`src/rtl/ttt_pkg.sv`:
```
// rtl/ttt_pkg.sv - shared types and win-line table for the tic-tac-toe controller
// Contents: state_e, result_e, NUM_CELLS, WIN_LINES (3 rows, 3 columns, 2 diagonals).
package ttt_pkg;

    typedef enum logic [1:0] {
        IDLE  = 2'd0,
        PLAY  = 2'd1,
        CHECK = 2'd2,
        DONE  = 2'd3
    } state_e;

    typedef enum logic [1:0] {
        NONE  = 2'b00,
        X_WIN = 2'b01,
        O_WIN = 2'b10,
        DRAW  = 2'b11
    } result_e;

    localparam int NUM_CELLS = 9;

    // Cell indices are row-major: 0 = top-left, 8 = bottom-right.
    localparam logic [3:0] WIN_LINES [8][3] = '{
        '{4'd0, 4'd1, 4'd2},
        '{4'd3, 4'd4, 4'd5},
        '{4'd6, 4'd7, 4'd8},
        '{4'd0, 4'd3, 4'd6},
        '{4'd1, 4'd4, 4'd7},
        '{4'd2, 4'd5, 4'd8},
        '{4'd0, 4'd4, 4'd8},
        '{4'd2, 4'd4, 4'd6}
    };

endpackage

```
`src/rtl/ttt_game_ctrl_if.sv`:
```
// rtl/ttt_game_ctrl_if.sv - move-entry handshake between front end and game controller
// Signals: move_valid (front end -> ctrl), move_pos[3:0] (front end -> ctrl), move_ready (ctrl -> front end).
// Modports: master = move source (keypad/UART decoder), slave = game controller.
interface ttt_game_ctrl_if;

    logic       move_valid;
    logic [3:0] move_pos;
    logic       move_ready;

    modport master (
        output move_valid,
        output move_pos,
        input  move_ready
    );

    modport slave (
        input  move_valid,
        input  move_pos,
        output move_ready
    );

endinterface

```
`src/rtl/ttt_line_check.sv`:
```
// rtl/ttt_line_check.sv - combinational three-in-a-line detector for one board
// Ports: board[8:0] in (bit i = cell i occupied by this player), win out (any WIN_LINES line complete).
module ttt_line_check
    import ttt_pkg::*;
(
    input  logic [NUM_CELLS-1:0] board,
    output logic                 win
);

    logic [7:0] hit;

    for (genvar i = 0; i < 8; i++) begin : g_line
        assign hit[i] = board[WIN_LINES[i][0]] & board[WIN_LINES[i][1]] & board[WIN_LINES[i][2]];
    end

    assign win = |hit;

endmodule

```
`src/rtl/ttt_game_ctrl.sv`:
```
// rtl/ttt_game_ctrl.sv - tic-tac-toe game controller: move handshake, turn order, board registers, win/draw
// Ports: clk, rst_n (sync, active-low), start (new game / abort), mv (slave move handshake),
//        move_reject (1-cycle illegal-move pulse), x/o boards, turn, move_count, game_over, result, timeout.
// Parameters: FIRST_PLAYER (0 = X, 1 = O), TIMEOUT_CYCLES (idle forfeit limit, >= 2).
// Optional feature macro: MOVE_TIMEOUT_EN (per-move idle forfeit; timeout tied 0 when undefined).
module ttt_game_ctrl
    import ttt_pkg::*;
#(
    parameter logic FIRST_PLAYER   = 1'b0,
    parameter int   TIMEOUT_CYCLES = 1000
)
(
    input  logic                 clk,
    input  logic                 rst_n,
    input  logic                 start,
    ttt_game_ctrl_if.slave       mv,
    output logic                 move_reject,
    output logic [NUM_CELLS-1:0] x,
    output logic [NUM_CELLS-1:0] o,
    output logic                 turn,
    output logic [3:0]           move_count,
    output logic                 game_over,
    output logic [1:0]           result,
    output logic                 timeout
);

    state_e state;
    logic   move_ready_q;

    assign mv.move_ready = move_ready_q;

    // move_ready_q is high exactly while in PLAY, so this is the accepted-move strobe.
    logic handshake;
    assign handshake = mv.move_valid & move_ready_q;

    // Upper one-hot bits flag positions 9..15; lower bits select the target cell.
    logic [15:0]          pos_onehot;
    logic [NUM_CELLS-1:0] cell_mask;
    logic                 illegal;

    assign pos_onehot = 16'd1 << mv.move_pos;
    assign cell_mask  = pos_onehot[NUM_CELLS-1:0];
    assign illegal    = (|pos_onehot[15:NUM_CELLS]) | (|(cell_mask & (x | o)));

    logic x_win;
    logic o_win;
    logic mover_win;

    ttt_line_check u_x_check (.board(x), .win(x_win));
    ttt_line_check u_o_check (.board(o), .win(o_win));

    // Only the player who just moved can have completed a line.
    assign mover_win = turn ? o_win : x_win;

`ifdef MOVE_TIMEOUT_EN
    localparam int TW = $clog2(TIMEOUT_CYCLES);
    localparam logic [TW-1:0] IDLE_LAST = TW'(TIMEOUT_CYCLES - 1);
    logic [TW-1:0] idle_cnt;
`else
    wire [31:0] unused_timeout_cycles = 32'(TIMEOUT_CYCLES);
`endif

    always_ff @(posedge clk) begin
        if (!rst_n) begin
            state        <= IDLE;
            x            <= '0;
            o            <= '0;
            turn         <= FIRST_PLAYER;
            move_count   <= 4'd0;
            move_ready_q <= 1'b0;
            move_reject  <= 1'b0;
            game_over    <= 1'b0;
            result       <= NONE;
            timeout      <= 1'b0;
`ifdef MOVE_TIMEOUT_EN
            idle_cnt     <= '0;
`endif
        end else begin
            move_reject <= 1'b0;
            if (start) begin
                // Start overrides everything, including a move presented this cycle.
                state        <= PLAY;
                x            <= '0;
                o            <= '0;
                turn         <= FIRST_PLAYER;
                move_count   <= 4'd0;
                move_ready_q <= 1'b1;
                game_over    <= 1'b0;
                result       <= NONE;
                timeout      <= 1'b0;
`ifdef MOVE_TIMEOUT_EN
                idle_cnt     <= '0;
`endif
            end else begin
                case (state)
                    IDLE: ;
                    PLAY: begin
                        if (handshake) begin
`ifdef MOVE_TIMEOUT_EN
                            idle_cnt <= '0;
`endif
                            if (illegal) begin
                                move_reject <= 1'b1;
                            end else begin
                                if (turn) o <= o | cell_mask;
                                else      x <= x | cell_mask;
                                move_count   <= move_count + 4'd1;
                                move_ready_q <= 1'b0;
                                state        <= CHECK;
                            end
                        end
`ifdef MOVE_TIMEOUT_EN
                        else if (idle_cnt == IDLE_LAST) begin
                            // Forfeit: the player to move loses.
                            state        <= DONE;
                            move_ready_q <= 1'b0;
                            game_over    <= 1'b1;
                            result       <= turn ? X_WIN : O_WIN;
                            timeout      <= 1'b1;
                        end else begin
                            idle_cnt <= idle_cnt + 1'b1;
                        end
`endif
                    end
                    CHECK: begin
                        // Win is tested before the full-board draw so a 9th-move win is reported.
                        if (mover_win) begin
                            state     <= DONE;
                            game_over <= 1'b1;
                            result    <= turn ? O_WIN : X_WIN;
                        end else if (move_count == 4'd9) begin
                            state     <= DONE;
                            game_over <= 1'b1;
                            result    <= DRAW;
                        end else begin
                            state        <= PLAY;
                            turn         <= ~turn;
                            move_ready_q <= 1'b1;
`ifdef MOVE_TIMEOUT_EN
                            idle_cnt     <= '0;
`endif
                        end
                    end
                    DONE: ;
                    default: state <= IDLE;
                endcase
            end
        end
    end

endmodule
```
`src/flat_wrapper.sv`:
```
// flat-port wrapper written by rule: the top's interface ports become plain ports
module ttt_game_ctrl_flat import ttt_pkg::*;
#(
    parameter logic FIRST_PLAYER   = 1'b0,
    parameter int   TIMEOUT_CYCLES = 1000
)
  (clk, rst_n, start, move_reject, x, o, turn, move_count, game_over, result, timeout, mv_move_valid, mv_move_pos, mv_move_ready);
  ttt_game_ctrl_if mv_i ();
  input  logic clk;
  input  logic rst_n;
  input  logic start;
  output logic move_reject;
  output logic [NUM_CELLS-1:0] x;
  output logic [NUM_CELLS-1:0] o;
  output logic turn;
  output logic [3:0] move_count;
  output logic game_over;
  output logic [1:0] result;
  output logic timeout;
  input wire logic [$bits(mv_i.move_valid)-1:0] mv_move_valid;
  input wire logic [$bits(mv_i.move_pos)-1:0] mv_move_pos;
  output wire logic [$bits(mv_i.move_ready)-1:0] mv_move_ready;
  assign mv_i.move_valid = mv_move_valid;
  assign mv_i.move_pos = mv_move_pos;
  assign mv_move_ready = mv_i.move_ready;
  ttt_game_ctrl #(.FIRST_PLAYER(FIRST_PLAYER), .TIMEOUT_CYCLES(TIMEOUT_CYCLES)) u_core (.clk(clk), .rst_n(rst_n), .start(start), .mv(mv_i), .move_reject(move_reject), .x(x), .o(o), .turn(turn), .move_count(move_count), .game_over(game_over), .result(result), .timeout(timeout));
endmodule
```
`config.mk`:
```
export PLATFORM = ihp-sg13g2
export DESIGN_NAME = ttt_game_ctrl_flat
export DESIGN_NICKNAME = d
export VERILOG_FILES = /design/src/rtl/ttt_pkg.sv /design/src/rtl/ttt_game_ctrl_if.sv /design/src/rtl/ttt_line_check.sv /design/src/rtl/ttt_game_ctrl.sv /design/src/flat_wrapper.sv
export SDC_FILE = /design/constraint.sdc
export NUM_CORES = 1
export LEC_CHECK = 0
export BUFFER_PORTS_ARGS = -buffer_cell sg13g2_buf_4
export CAP_MARGIN = 20
export CORE_ASPECT_RATIO = 1.75
export CORE_MARGIN = 25
export CORE_UTILIZATION = 40
export CTS_BUF_LIST = sg13g2_buf_2
export DETAILED_ROUTE_END_ITERATION = 8
export GPL_TIMING_DRIVEN = 0
export PLACE_DENSITY = 0.6
export SYNTH_ARGS = -nofsm -noshare
export SYNTH_HDL_FRONTEND = slang
export SYNTH_SLANG_ARGS = --single-unit
```
`constraint.sdc`:
```
create_clock -name clk -period 3.9 [get_ports clk]
set_clock_uncertainty 0.2 [all_clocks]
set_input_delay 0.78 -clock clk [delete_from_list [all_inputs] [get_ports clk]]
set_output_delay 0.78 -clock clk [all_outputs]
set_load 0.02 [all_outputs]
```
======== Yosys cells after proc, flatten, opt, wreduce, memory -nomap -nowiden ========
Cells that the tools add are included.
operators by class
  equality and inequality tests ........... 9
  add/sub/neg operators ................... 1
  muxes and demuxes ....................... 19
  reduce and logical (&&, ||, !) cells .... 17
  shifts and indexed selects .............. 1
  bitwise gates (word level) .............. 45
operators with widths
  operator              count
  $and 1x1->1           33
  $or 9x9->9            3
  $reduce_or 8->1       2
  $shl 1x4->16 const A  1
  $mux 2                7
  $reduce_and 3->1      4
  $mux 1                10
  $and 9x9->9           1
  $ne 3x3->1 const B    3
  $reduce_or 9->1       1
  $reduce_and 4->1      2
  $not 1->1             7
  $reduce_or 7->1       1
  $reduce_and 5->1      1
  $add 4x1->4 const B   1
  $eq 4x4->1 const B    1
  $pmux 2 s2            1
  $reduce_bool 2->1     2
  $reduce_or 4->1       1
  $ne 3x2->1 const B    1
  $reduce_bool 3->1     1
  $eq 2x1->1 const B    1
  $eq 2x2->1 const B    1
  $ne 2x1->1 const B    1
  5 further kinds       5
word-level totals
  register bits ........................... 30
  bits of input ports ..................... 8
  output and inout port bits .............. 29
  logic and storage cells ................. 102

======== Longest topological paths before layout ========
Gate-level depths: netlist of the first run.
  depth after elaboration ................. 8
  depth in mapped cells ................... 6
  depth with buffers taken out ............ 6

======== Cells and area by module ========
From an unflattened synthesis of the first run, not the netlist that was laid out.
unflattened totals
  cells, all modules ...................... 193
  area, all modules ....................... 2984.4 um2
modules (own cells, without submodules)
  module          sequential area each (um2)  instances  area an instance (um2)  cells each
  ttt_game_ctrl   1469.7                      1          2803.2                  175
  ttt_line_check  0.0                         2          90.6                    9

======== Worst setup path after synthesis of the first run ========
Ideal clock, no wire load.
  kind .................................... input to register
  start point ............................. input mv_move_pos[2]
  end point ............................... register u_core.o[4]
  data required time ...................... 3568 ps
  setup time .............................. 132 ps
  buffers on the path ..................... 0
  arrival time ............................ 1701 ps
  path slack .............................. 1867 ps
  stages on the path ...................... 6
  path through ............................ inv_4 -> mux4_1 -> a221oi_1 -> nor3_2 -> nand4_1 -> o21ai_1
on the way
  cells in the longest elaborated chain, start to end .. 6
  elaborated cells between the ends (all ways) .. 8
  those cells by class .................... 1 x shift; 4 x bitwise; 3 x reduce/logical
RTL lines
  what                               RTL line              source
  start, declared                    flat_wrapper.sv:21    input wire logic [$bits(mv_i.move_pos)-1:0] mv_move_pos;
  $shl 1x4->16 (*)                   ttt_game_ctrl.sv:41   assign pos_onehot = 16'd1 << mv.move_pos;
  $and 9x9->9                        ttt_game_ctrl.sv:43   assign illegal = (|pos_onehot[15:NUM_CELLS]) | (|(cell_mask & (x | o)));
  $reduce_or 9->1                    ttt_game_ctrl.sv:43
  $or 1x1->1                         ttt_game_ctrl.sv:43
  $not 1->1 (no source line)         n/a
  $reduce_and 4->1 (no source line)  n/a
  end signal, assigned               ttt_game_ctrl.sv:105  if (turn) o <= o | cell_mask;
  end, declared                      ttt_game_ctrl.sv:19   output logic [NUM_CELLS-1:0] o,
Mark *: on every way between the ends. The rest lies on a longest branch, timed or not.
A chain may end at the register's enable or synchronous reset.

======== Worst setup path in the final report of the first run ========
Same ends and word-level chain as after synthesis.

==> impl_metrics.py, run 1 <==
metrics = {
    "route": {
        "drtIter0Drc": 88,
        "routed_wl_mm": 6.55,
        "drcViolationCount": 0,
        "via_per_inst": 5.72,
        "wire_per_inst_microns": 25.2,
        "ant_nets": 0,
        "drtPass1Iterations": 4,
        "vias": 1488,
    },
    "timing": {
        "fmax_mhz": 454,
        "drv_fanout": 0,
        "hold_viol": 0,
        "slew_viol_final": 0,
        "worst_pin_slew_ns": 0.403,
        "setup_violations": 0,
        "relSlewSlack_pct": 83.9,
        "rsz0062_at_grt": "no",
        "period_needed_ns": 2.20,
        "setup_tns_ns": 0,
        "min_period_over_period_pct": 56.5,
    },
    "setup_path": {
        "worstSetupEndpointType": "register",
        "reg2reg_slack_ns": 2.06,
        "required_ns": 3.81,
        "r2r_cells": 7,
        "crit_arrival_ns": 2.11,
        "rr_startpoint": "u_core.o[5]",
        "rr_endpoint": "u_core.o[4]",
        "worstSetupPathType": "in2reg",
        "start_kind": "input port",
        "cp_top_family": "simple AND/OR/NAND/NOR gates",
        "worstPathCellList": "buf_4 -> inv_4 -> mux4_1 -> a221oi_1 -> nor3_2 -> buf_1 -> nand4_1 -> o21ai_1",
        "crit_fanout": 8,
        "crit_path_max_incr_delay_ns": 0.30,
        "cp_slowest_cell": "nand4_1",
        "path_buf_inv": 3,
    },
    "finish": {
        "n_antenna_cell": 0,
        "final_cell_mix": "buf_4 (35), dfrbpq_1 (30), tiehi (30), nor2_1 (28), nand2_1 (27)",
        "fin_nets": 268,
        "areaGrowthSynthToFinish_pct": 29.5,
        "layout_commonest_cell": "buf_4",
        "drive_gt1_share_pct": 17.7,
        "instances_no_fill": 260,
    },
    "floorplanning": {
        "die_w_microns": 114,
        "die-area_sq_mm": 0.0184,
        "io_pins": 37,
        "fp.dieH_microns": 162,
        "fp.coreArea_sq_mm": 0.00689,
        "initial_core_util_pct": 41.2,
        "rows": 29,
        "tap_cells": 0,
    },
    "worst_hold_path": {
        "hold_start": "u_core.game_over",
        "whs_endpoint": "u_core.game_over",
        "min_path_type": "reg2reg",
        "holdPathStages": 2,
    },
    "pwr": {
        "p_leak_uw": 0.216,
        "switching_share_pct": 16.0,
        "irDropWorstVdd_mv": 2.35,
        "clock_power_share_pct": 21.0,
        "pwr-share-seq_pct": 74.1,
        "p_per_area_mw_per_mm2": 153,
        "p_int_uw": 473,
        "power_switching_uw": 89.8,
        "pwr-share-comb_pct": 4.9,
    },
    "clock_network": {
        "cts-root-buf": "buf_2",
        "cts.repair.resized": 0,
        "cts_max_level": 3,
        "postCtsSetupBuffers": 0,
        "cts_made_buffers": 9,
        "clock-sinks": 30,
        "path_clk_slew_ns": 0.05,
        "insertion_delay_ns": 0.25,
        "hold_buffers": 0,
        "cts_tree": "done",
        "clk_path_buf_depth": 2,
    },
    "synthesis": {
        "syn_inst": 181,
        "synthesis.area_sq_mm": 0.00284,
        "yosysSeqAreaShare_pct": 51.7,
        "syn_area_per_cell_sq_um": 15.7,
        "yosysWarningCount": 1,
        "ys_ff_latch": 30,
        "yosys.cell_types.count": 25,
    },
    "place": {
        "placedCellCount": 249,
        "io_buffer_count": 35,
        "place.gp.congestion": 0.504,
        "dp_hpwl_mm": 5.21,
    },
    "global_route": {
        "grt_usage_pct": 5.46,
        "grt_pass1_wl_mm": 10.3,
        "grt_pass1_vias": 1477,
        "grt_overflow": 0,
        "antenna_found_initial": 0,
        "grt_max_degree": 9,
    },
    "run": {
        "cap_violations": 0,
    },
    "status": {
        "outcome": "complete, no violations",
    },
}
worst min-delay path: stages (launching register included):
cell and delay [ns]:
dfrbpq_1 0.19, inv_1 0.03, a21oi_1 0.05
registers in the layout (all words and copies together), names as in the netlist:
name / flops
u_core.mv.move_ready: 1
u_core.x: 9
u_core.game_over: 1
u_core.result: 2
u_core.turn: 1
u_core.state: 2
u_core.o: 9
u_core.move_count: 4
u_core.move_reject: 1
synthesized netlist by cell type:
cell	n	area share [%]
a21oi_1	6	1.9
a221oi_1	4	2.0
a22oi_1	8	3.1
and2_1	1	0.32
buf_1	4	1.0
dfrbpq_1	30	52
inv_1	11	2.1
inv_4	1	0.38
mux2_1	1	0.64
mux4_1	2	2.7
nand2_1	27	6.9
nand2b_1	11	3.5
nand3_1	4	1.3
nand3b_1	1	0.45
nand4_1	4	1.5
nor2_1	28	7.1
nor2b_1	2	0.64
nor3_1	4	1.3
nor3_2	1	0.57
nor4_1	5	1.9
o21ai_1	19	6.1
or2_1	1	0.32
tiehi	1	0.26
tielo	1	0.26
xnor2_1	4	2.0
per-layer routing:
layer | vias up | wire, microns | share of wire (%) | global-route usage, %
Metal5 | - | 0 | 0 | 0
Metal4 | 0 | 303 | 4.6 | 0.309
Metal3 | 49 | 2350 | 36 | 6.85
Metal2 | 661 | 3890 | 59 | 15.7
Metal1 | 778 | - | - | -
how the worst max path moves through the flow:
stage | from | endpoint | slack (ns) | depth (start not counted)
2_1_floorplan | mv_move_pos[2] | u_core.o[4] | 1.87 | 6
3_3_place_gp | mv_move_pos[2] | u_core.o[6] | 1.43 | 7
3_5_place_dp | mv_move_pos[2] | u_core.o[6] | 1.43 | 8
4_1_cts | mv_move_pos[2] | u_core.o[6] | 1.70 | 8
5_1_grt | mv_move_pos[2] | u_core.o[6] | 1.59 | 8
6_report | mv_move_pos[2] | u_core.o[4] | 1.70 | 8
kinds of logic (layout without fill, tap and decap cells):
family / Yosys count / count (layout) / share of synthesized area (%)
flops: 30 / 30 / 51.7
xor+xnor: 4 / 4 / 2.04
simple gates: 89 / 89 / 25.8
other cells: 2 / 31 / 0.511
mux: 3 / 3 / 3.32
compound gates: 37 / 37 / 13.1
buf+inv: 16 / 66 / 3.51
power groups by stage:
stage               combinational [uW]  clock [uW]  sequential, uW
finish                            27.7         118             417
global route                      30.7         137             416
CTS                               27.2         123             417
detailed placement                27.1           0             423
global placement                  26.2           0             423
floorplan                         15.1           0             423
metrics by stage:
step           total power [uW]  instance area (sq um)  setup slack, ns  utilization (%)  hold WS [ns]
2_1_floorplan               439                   3050             1.87                -         0.108
3_3_place_gp                449                   3560             1.43             51.7        0.0883
3_5_place_dp                450                   3590             1.43             52.1        0.0943
4_1_cts                     567                   3680             1.70             53.4         0.109
5_1_grt                     584                   3680             1.59             53.4         0.131
6_report                    563                   3680             1.70             53.4        0.0999
final cells by class:
| cell class | instances | area, sq um |
|---|---|---|
| fill | 403 | 3210 |
| sequential | 30 | 1470 |
| multi-input combinational | 133 | 1260 |
| timing repair buffer | 39 | 537 |
| tie | 31 | 225 |
| clock buffer | 9 | 81.6 |
| inverter | 12 | 70.8 |
| buffer | 4 | 29.0 |
| clock inverter | 2 | 10.9 |
Power figures use the tool's default switching activity.
==> run 2: changes to the inputs <==
--- a/config.mk
+++ b/config.mk
@@ -5,6 +5,7 @@
 export SDC_FILE = /design/constraint.sdc
 export NUM_CORES = 1
 export LEC_CHECK = 0
+export ABC_AREA = 1
 export BUFFER_PORTS_ARGS = -buffer_cell sg13g2_buf_4
 export CAP_MARGIN = 20
 export CORE_ASPECT_RATIO = 1.75
@@ -13,7 +14,7 @@
 export CTS_BUF_LIST = sg13g2_buf_2
 export DETAILED_ROUTE_END_ITERATION = 8
 export GPL_TIMING_DRIVEN = 0
-export PLACE_DENSITY = 0.6
+export PLACE_DENSITY = 0.59
 export SYNTH_ARGS = -nofsm -noshare
 export SYNTH_HDL_FRONTEND = slang
 export SYNTH_SLANG_ARGS = --single-unit
==> constraint.sdc (replaced) <==
create_clock -name clk -period 2.1 [get_ports clk]
set_clock_uncertainty 0.2 [all_clocks]
set_input_delay 0.42 -clock clk [delete_from_list [all_inputs] [get_ports clk]]
set_output_delay 0.42 -clock clk [all_outputs]
set_load 0.02 [all_outputs]
==> run 2 against run 1 <==
- hold slack worse by 0.00053 ns
- clock power up 86%
- sequential cell count unchanged
- setup slack worse by 1.4 ns
- first-iteration DRC count up 28%
- synthesized cell count up 33%
- non-clock buffer count up 5
- die area up 6.7%
- design area up 8.7%
- register-to-register slack worse by 1.8 ns
- sequential share of layout area down 3.2 points
- sequential power up 86%
- highest routed layer unchanged
==> impl_metrics.py, run 2 <==
metrics = {
    "route": {
        "drcViolationCount": 0,
        "drtIter0Drc": 113,
        "drtPass1Iterations": 4,
        "routed_wl_mm": 6.98,
        "ant_nets": 0,
        "via_per_inst": 5.22,
        "vias": 1676,
        "wire_per_inst_microns": 21.8,
    },
    "synthesis": {
        "yosysSeqAreaShare_pct": 46.7,
        "yosys.area.top_type": "dfrbpq_1",
        "syn_area_per_cell_sq_um": 13.1,
        "yosys.cell_types.count": 22,
        "synth_most_common_cell": "nand2_1",
        "synthesis.area_sq_mm": 0.00315,
        "yosysTopAreaCellShare_pct": 46.7,
        "ys_ff_latch": 30,
        "yosys-top-cells-area": "dfrbpq_1 (47%), nand2_1 (14%), nor2_1 (7.8%), a21oi_1 (7.5%), nand3_1 (6.3%)",
        "yosysWarningCount": 1,
        "syn_inst": 240,
        "ys_top_cells_by_count": "nand2_1 (60), nor2_1 (34), inv_1 (32)",
        "synthFlopType": "dfrbpq_1",
    },
    "pwr": {
        "p_int_uw": 877,
        "power_switching_uw": 166,
        "pwr-share-seq_pct": 74.2,
        "p_leak_uw": 0.230,
        "p_per_area_mw_per_mm2": 260,
        "switching_share_pct": 15.9,
        "clock_power_share_pct": 21.0,
        "pwr-share-comb_pct": 4.8,
        "irDropWorstVdd_mv": 2.87,
    },
    "floorplanning": {
        "fp.coreArea_sq_mm": 0.00751,
        "die_w_microns": 117,
        "fp.dieH_microns": 167,
        "tap_cells": 0,
        "initial_core_util_pct": 41.9,
        "io_pins": 37,
        "die-area_sq_mm": 0.0196,
        "rows": 30,
    },
    "clock_network": {
        "clk_path_buf_depth": 2,
        "hold_buffers": 0,
        "postCtsSetupBuffers": 0,
        "insertion_delay_ns": 0.24,
        "clock-sinks": 30,
        "cts_made_buffers": 9,
        "cts_max_level": 3,
        "path_clk_slew_ns": 0.05,
        "cts-root-buf": "buf_2",
        "cts.repair.resized": 0,
        "cts_tree": "done",
    },
    "global_route": {
        "grt_overflow": 0,
        "grt_max_degree": 9,
        "grt_pass1_vias": 1623,
        "antenna_found_initial": 0,
        "grt_usage_pct": 5.36,
        "gr-usage-metal3_pct": 7.34,
        "grt_pass1_wl_mm": 11.1,
        "use_metal4_pct": 0,
        "use_metal2_pct": 15.0,
        "grt-busiest-layer": "Metal2",
    },
    "finish": {
        "instances_no_fill": 321,
        "reg.largest.list": "u_core.o (9), u_core.x (9), u_core.move_count (4)",
        "n_antenna_cell": 0,
        "final_cell_mix": "nand2_1 (60), buf_4 (35), nor2_1 (34), inv_1 (34)",
        "drive_gt1_share_pct": 17.4,
        "fin_nets": 329,
        "utilization_pct": 53.3,
        "areaGrowthSynthToFinish_pct": 27.1,
        "layout_commonest_cell": "nand2_1",
    },
    "status": {
        "outcome": "complete, no violations",
    },
    "place": {
        "io_buffer_count": 35,
        "dp_hpwl_mm": 5.70,
        "placedCellCount": 310,
        "place.gp.congestion": 0.513,
    },
    "worst_hold_path": {
        "min_path_type": "reg2reg",
    },
    "timing": {
        "relSlewSlack_pct": 84.5,
        "worst_pin_slew_ns": 0.388,
        "hold_viol": 0,
        "period_needed_ns": 1.83,
        "min_period_over_period_pct": 87.1,
        "drv_fanout": 0,
        "fmax_mhz": 546,
        "setup_violations": 0,
        "rsz0062_at_grt": "no",
        "slew_viol_final": 0,
        "setup_tns_ns": 0,
    },
    "setup_path": {
        "crit_fanout": 8,
        "worstSetupEndpointType": "register",
        "reg2reg_slack_ns": 0.30,
        "crit_arrival_ns": 1.74,
        "required_ns": 2.01,
        "start_kind": "input port",
        "worstSetupPathType": "in2reg",
    },
    "run": {
        "cap_violations": 0,
    },
}
## run 2: cell count changes after synthesis, sizes merged, moves of 4 or more
| cell | before | now |
|---|---|---|
| nand2 | 27 | 61 |
| inv | 12 | 34 |
| a21oi | 6 | 26 |
| o21ai | 19 | 0 |
| nand3 | 4 | 22 |
| nand2b | 11 | 1 |
| nor2 | 28 | 37 |
| a22oi | 8 | 0 |
| nor4 | 5 | 0 |
| a221oi | 4 | 0 |
| nor3 | 5 | 9 |
## run 2: metal layers
metal,part of all wire (%),wire length [microns]
Metal5,0,0
Metal4,2.1,144
Metal3,39,2710
Metal2,59,4130
## run 2: logic make-up (layout without fill, tap and decap cells)
group	count (synthesis)	after routing	share of synthesized area (%)
other	2	31	0.461
xor gates and xnor gates	3	3	1.38
and+or+nand+nor	137	137	34.9
DFF	30	30	46.7
AOI/OAI and AO/OA	27	27	7.89
buffers and inverters	41	93	8.76
## run 2: power groups by stage
stage	combinational (uW)	sequential (uW)	clock (uW)
global route	56.7	772	259
detailed placement	49.4	786	0
CTS	49.5	773	228
floorplan	27.8	786	0
finish	50.0	774	219
global placement	48.3	786	0
## run 2: worst paths after layout
check                         from          endpoint  cells after the start
setup / recovery    mv_move_pos[0]       u_core.x[3]                     11
hold / removal    u_core.result[0]  u_core.result[0]                      2
setup reg to reg       u_core.x[2]       u_core.x[3]                      9
hold reg to reg   u_core.result[0]  u_core.result[0]                      2
## run 2: layout make-up
| type | count | area [sq um] |
|---|---|---|
| buffer | 7 | 87.1 |
| clock buffer | 9 | 81.6 |
| clock inverter | 2 | 10.9 |
| fill | 477 | 3510 |
| inverter | 34 | 189 |
| multi-input combinational | 167 | 1390 |
| sequential | 30 | 1470 |
| tie | 31 | 225 |
| timing repair buffer | 41 | 552 |
## run 2: critical path, cell delays in order
cell and delay [ns]:
buf_4 0.08, nor2_1 0.05, nand2_1 0.05, nor2_1 0.04
nor2_1 0.07, nand3_1 0.13, nor3_2 0.34, buf_8 0.17
buf_1 0.16, nand3_1 0.14, a21oi_1 0.09
## run 2: through the flow
| stage | hold slack, ns | total power, uW | setup WS, ns | area [sq um] |
|---|---|---|---|---|
| final | 0.0993 | 1040 | 0.270 | 4000 |
| after global routing | 0.123 | 1090 | 0.0909 | 4000 |
| after CTS | 0.109 | 1050 | 0.271 | 4000 |
| after detailed placement | 0.0933 | 835 | 0.00468 | 3910 |
| after global placement | 0.0871 | 834 | 0.220 | 3870 |
| after floorplan | 0.0860 | 814 | 0.563 | 3360 |
==> run 3: changes to the inputs <==
--- a/config.mk
+++ b/config.mk
@@ -8,13 +8,15 @@
 export ABC_AREA = 1
 export BUFFER_PORTS_ARGS = -buffer_cell sg13g2_buf_4
 export CAP_MARGIN = 20
+export CELL_PAD_IN_SITES_DETAIL_PLACEMENT = 2
+export CELL_PAD_IN_SITES_GLOBAL_PLACEMENT = 2
 export CORE_ASPECT_RATIO = 1.75
 export CORE_MARGIN = 25
-export CORE_UTILIZATION = 40
+export CORE_UTILIZATION = 35
 export CTS_BUF_LIST = sg13g2_buf_2
 export DETAILED_ROUTE_END_ITERATION = 8
 export GPL_TIMING_DRIVEN = 0
-export PLACE_DENSITY = 0.59
+export PLACE_DENSITY = 0.81
 export SYNTH_ARGS = -nofsm -noshare
 export SYNTH_HDL_FRONTEND = slang
 export SYNTH_SLANG_ARGS = --single-unit
==> run 3 against run 2 <==
- sequential share of layout area did not move
- non-clock buffer count unchanged
- cell count is the same
- sequential power about the same
- die area is 9.0% higher
- largest cell class unchanged
==> impl_metrics.py, run 3 (synthesis results as in run 2) <==
metrics = {
    "floorplanning": {
        "die-area_sq_mm": 0.0214,
        "io_pins": 37,
        "fp.coreArea_sq_mm": 0.00859,
        "die_w_microns": 122,
        "tap_cells": 0,
        "initial_core_util_pct": 36.7,
        "fp.dieH_microns": 175,
        "rows": 32,
    },
    "run": {
        "cap_violations": 0,
    },
    "global_route": {
        "grt_overflow": 0,
        "grt_usage_pct": 5.87,
        "grt_pass1_vias": 1834,
        "grt_pass1_wl_mm": 13.0,
        "antenna_found_initial": 0,
        "grt_max_degree": 9,
    },
    "setup_path": {
        "r2r_cells": 9,
        "reg2reg_slack_ns": 0.29,
        "worstSetupPathType": "in2reg",
        "rr_endpoint": "u_core.o[8]",
        "worstSetupEndpointType": "register",
        "rr_startpoint": "u_core.x[2]",
        "required_ns": 2.02,
        "crit_fanout": 8,
        "start_kind": "input port",
        "startpoint": "mv_move_pos[3]",
        "crit_arrival_ns": 1.74,
    },
    "clock_network": {
        "cts_tree": "done",
        "path_clk_slew_ns": 0.05,
        "clk_path_buf_depth": 2,
        "postCtsSetupBuffers": 0,
        "cts_made_buffers": 9,
        "clock-sinks": 30,
        "cts.repair.resized": 0,
        "cts_max_level": 3,
        "hold_buffers": 0,
        "insertion_delay_ns": 0.26,
        "cts-root-buf": "buf_2",
    },
    "worst_hold_path": {
        "hold_start": "u_core.game_over",
        "min_path_type": "reg2reg",
        "holdPathStages": 2,
        "whs_endpoint": "u_core.game_over",
    },
    "pwr": {
        "p_int_uw": 876,
        "p_per_area_mw_per_mm2": 263,
        "irDropWorstVdd_mv": 2.91,
        "pwr-share-comb_pct": 4.9,
        "power_switching_uw": 177,
        "pwr-share-seq_pct": 73.5,
        "clock_power_share_pct": 21.6,
        "switching_share_pct": 16.8,
        "p_leak_uw": 0.285,
    },
    "finish": {
        "drive_gt1_share_pct": 17.4,
        "fin_area_sq_mm": 0.00400,
        "fin_nets": 329,
        "layout_commonest_cell": "nand2_1",
        "reg.largest.list": "u_core.o (9), u_core.x (9), u_core.move_count (4)",
        "multi_input_area_sq_mm": 0.00139,
        "n_antenna_cell": 0,
        "areaGrowthSynthToFinish_pct": 27.1,
        "regArea_sq_mm": 0.00147,
        "n_fill_cell": 634,
        "final_cell_mix": "nand2_1 (60), buf_4 (35), nor2_1 (34), inv_1 (34)",
    },
    "timing": {
        "worst_pin_slew_ns": 0.376,
        "slew_viol_final": 0,
        "min_period_over_period_pct": 86.6,
        "drv_fanout": 0,
        "period_needed_ns": 1.82,
        "relSlewSlack_pct": 85.0,
        "fmax_mhz": 550,
        "setup_violations": 0,
        "rsz0062_at_grt": "no",
        "hold_slack_ns": 0.107,
        "hold_viol": 0,
    },
    "place": {
        "io_buffer_count": 35,
        "dp_hpwl_mm": 6.76,
        "dpl_cell_area_sq_mm": 0.00391,
        "place.gp.congestion": 0.471,
    },
    "route": {
        "via_per_inst": 5.19,
        "wire_per_inst_microns": 25.9,
        "vias": 1666,
        "wl_metal4_microns": 25,
        "metal2_length_mm": 5.21,
        "dr_wl_metal3_mm": 3.06,
        "drtIter0Drc": 133,
        "ant_nets": 0,
        "drcViolationCount": 0,
        "drtPass1Iterations": 4,
        "routed_wl_mm": 8.30,
    },
    "status": {
        "outcome": "complete, no violations",
    },
}
## run 3: cell counts in the layout (fill, tap and decap cells not counted)
Identical to the previous run, type by type.
## run 3: cell type report
type,count,share of cell area [%]
flip-flops and latches,30,36.7
multi-input cells,167,34.7
repair buffers,41,13.8
tie cells,31,5.62
inverters,34,4.71
plain buffers,7,2.17
clock buffers,9,2.04
clock inverters,2,0.272
## run 3: metrics by stage
stage                     std cells   TNS, ns  utilization (%)  total power, uW  setup slack (ns)
after floorplan                 269         0                -              814             0.563
after global placement          304         0             45.0              835             0.193
after detailed placement        310  -0.00116             45.5              837          -0.00116
after CTS                       321         0             46.6             1060             0.247
after global routing            321         0             46.6             1090            0.0805
final                           321         0             46.6             1050             0.282
## run 3: worst max path at each step
stage	cells past startpoint	slack (ns)	endpoint
detailed placement	11	-0.001	u_core.o[8]
CTS	9	0.25	u_core.o[8]
global route	9	0.08	u_core.o[8]
global placement	10	0.19	u_core.o[8]
finish	11	0.28	u_core.o[8]
floorplan	8	0.56	u_core.o[2]
## run 3: power groups by stage
stage	combinational, uW	sequential [uW]	clock (uW)
after global placement	49.2	786	0
after detailed placement	51.2	786	0
after CTS	51.4	773	235
after global routing	59.3	772	259
after floorplan	27.8	786	0
final	51.8	774	228
## run 3: critical path, stage by stage
cell     delay [ns]
buf_4          0.08
nor2_2         0.05
nand2_1        0.05
nor2_1         0.04
nor2_1         0.07
nand3_1        0.13
nor3_2         0.33
buf_8          0.17
buf_1          0.16
nand3_1        0.15
a21oi_1        0.09
## run 3: layer usage
metal   vias up  share of wire [%]  global-route usage (%)
Metal5        -                  0                       0
Metal4        0               0.30                       0
Metal3        6                 37                    7.61
Metal2      753                 63                    16.8
Metal1      907                  -                       -
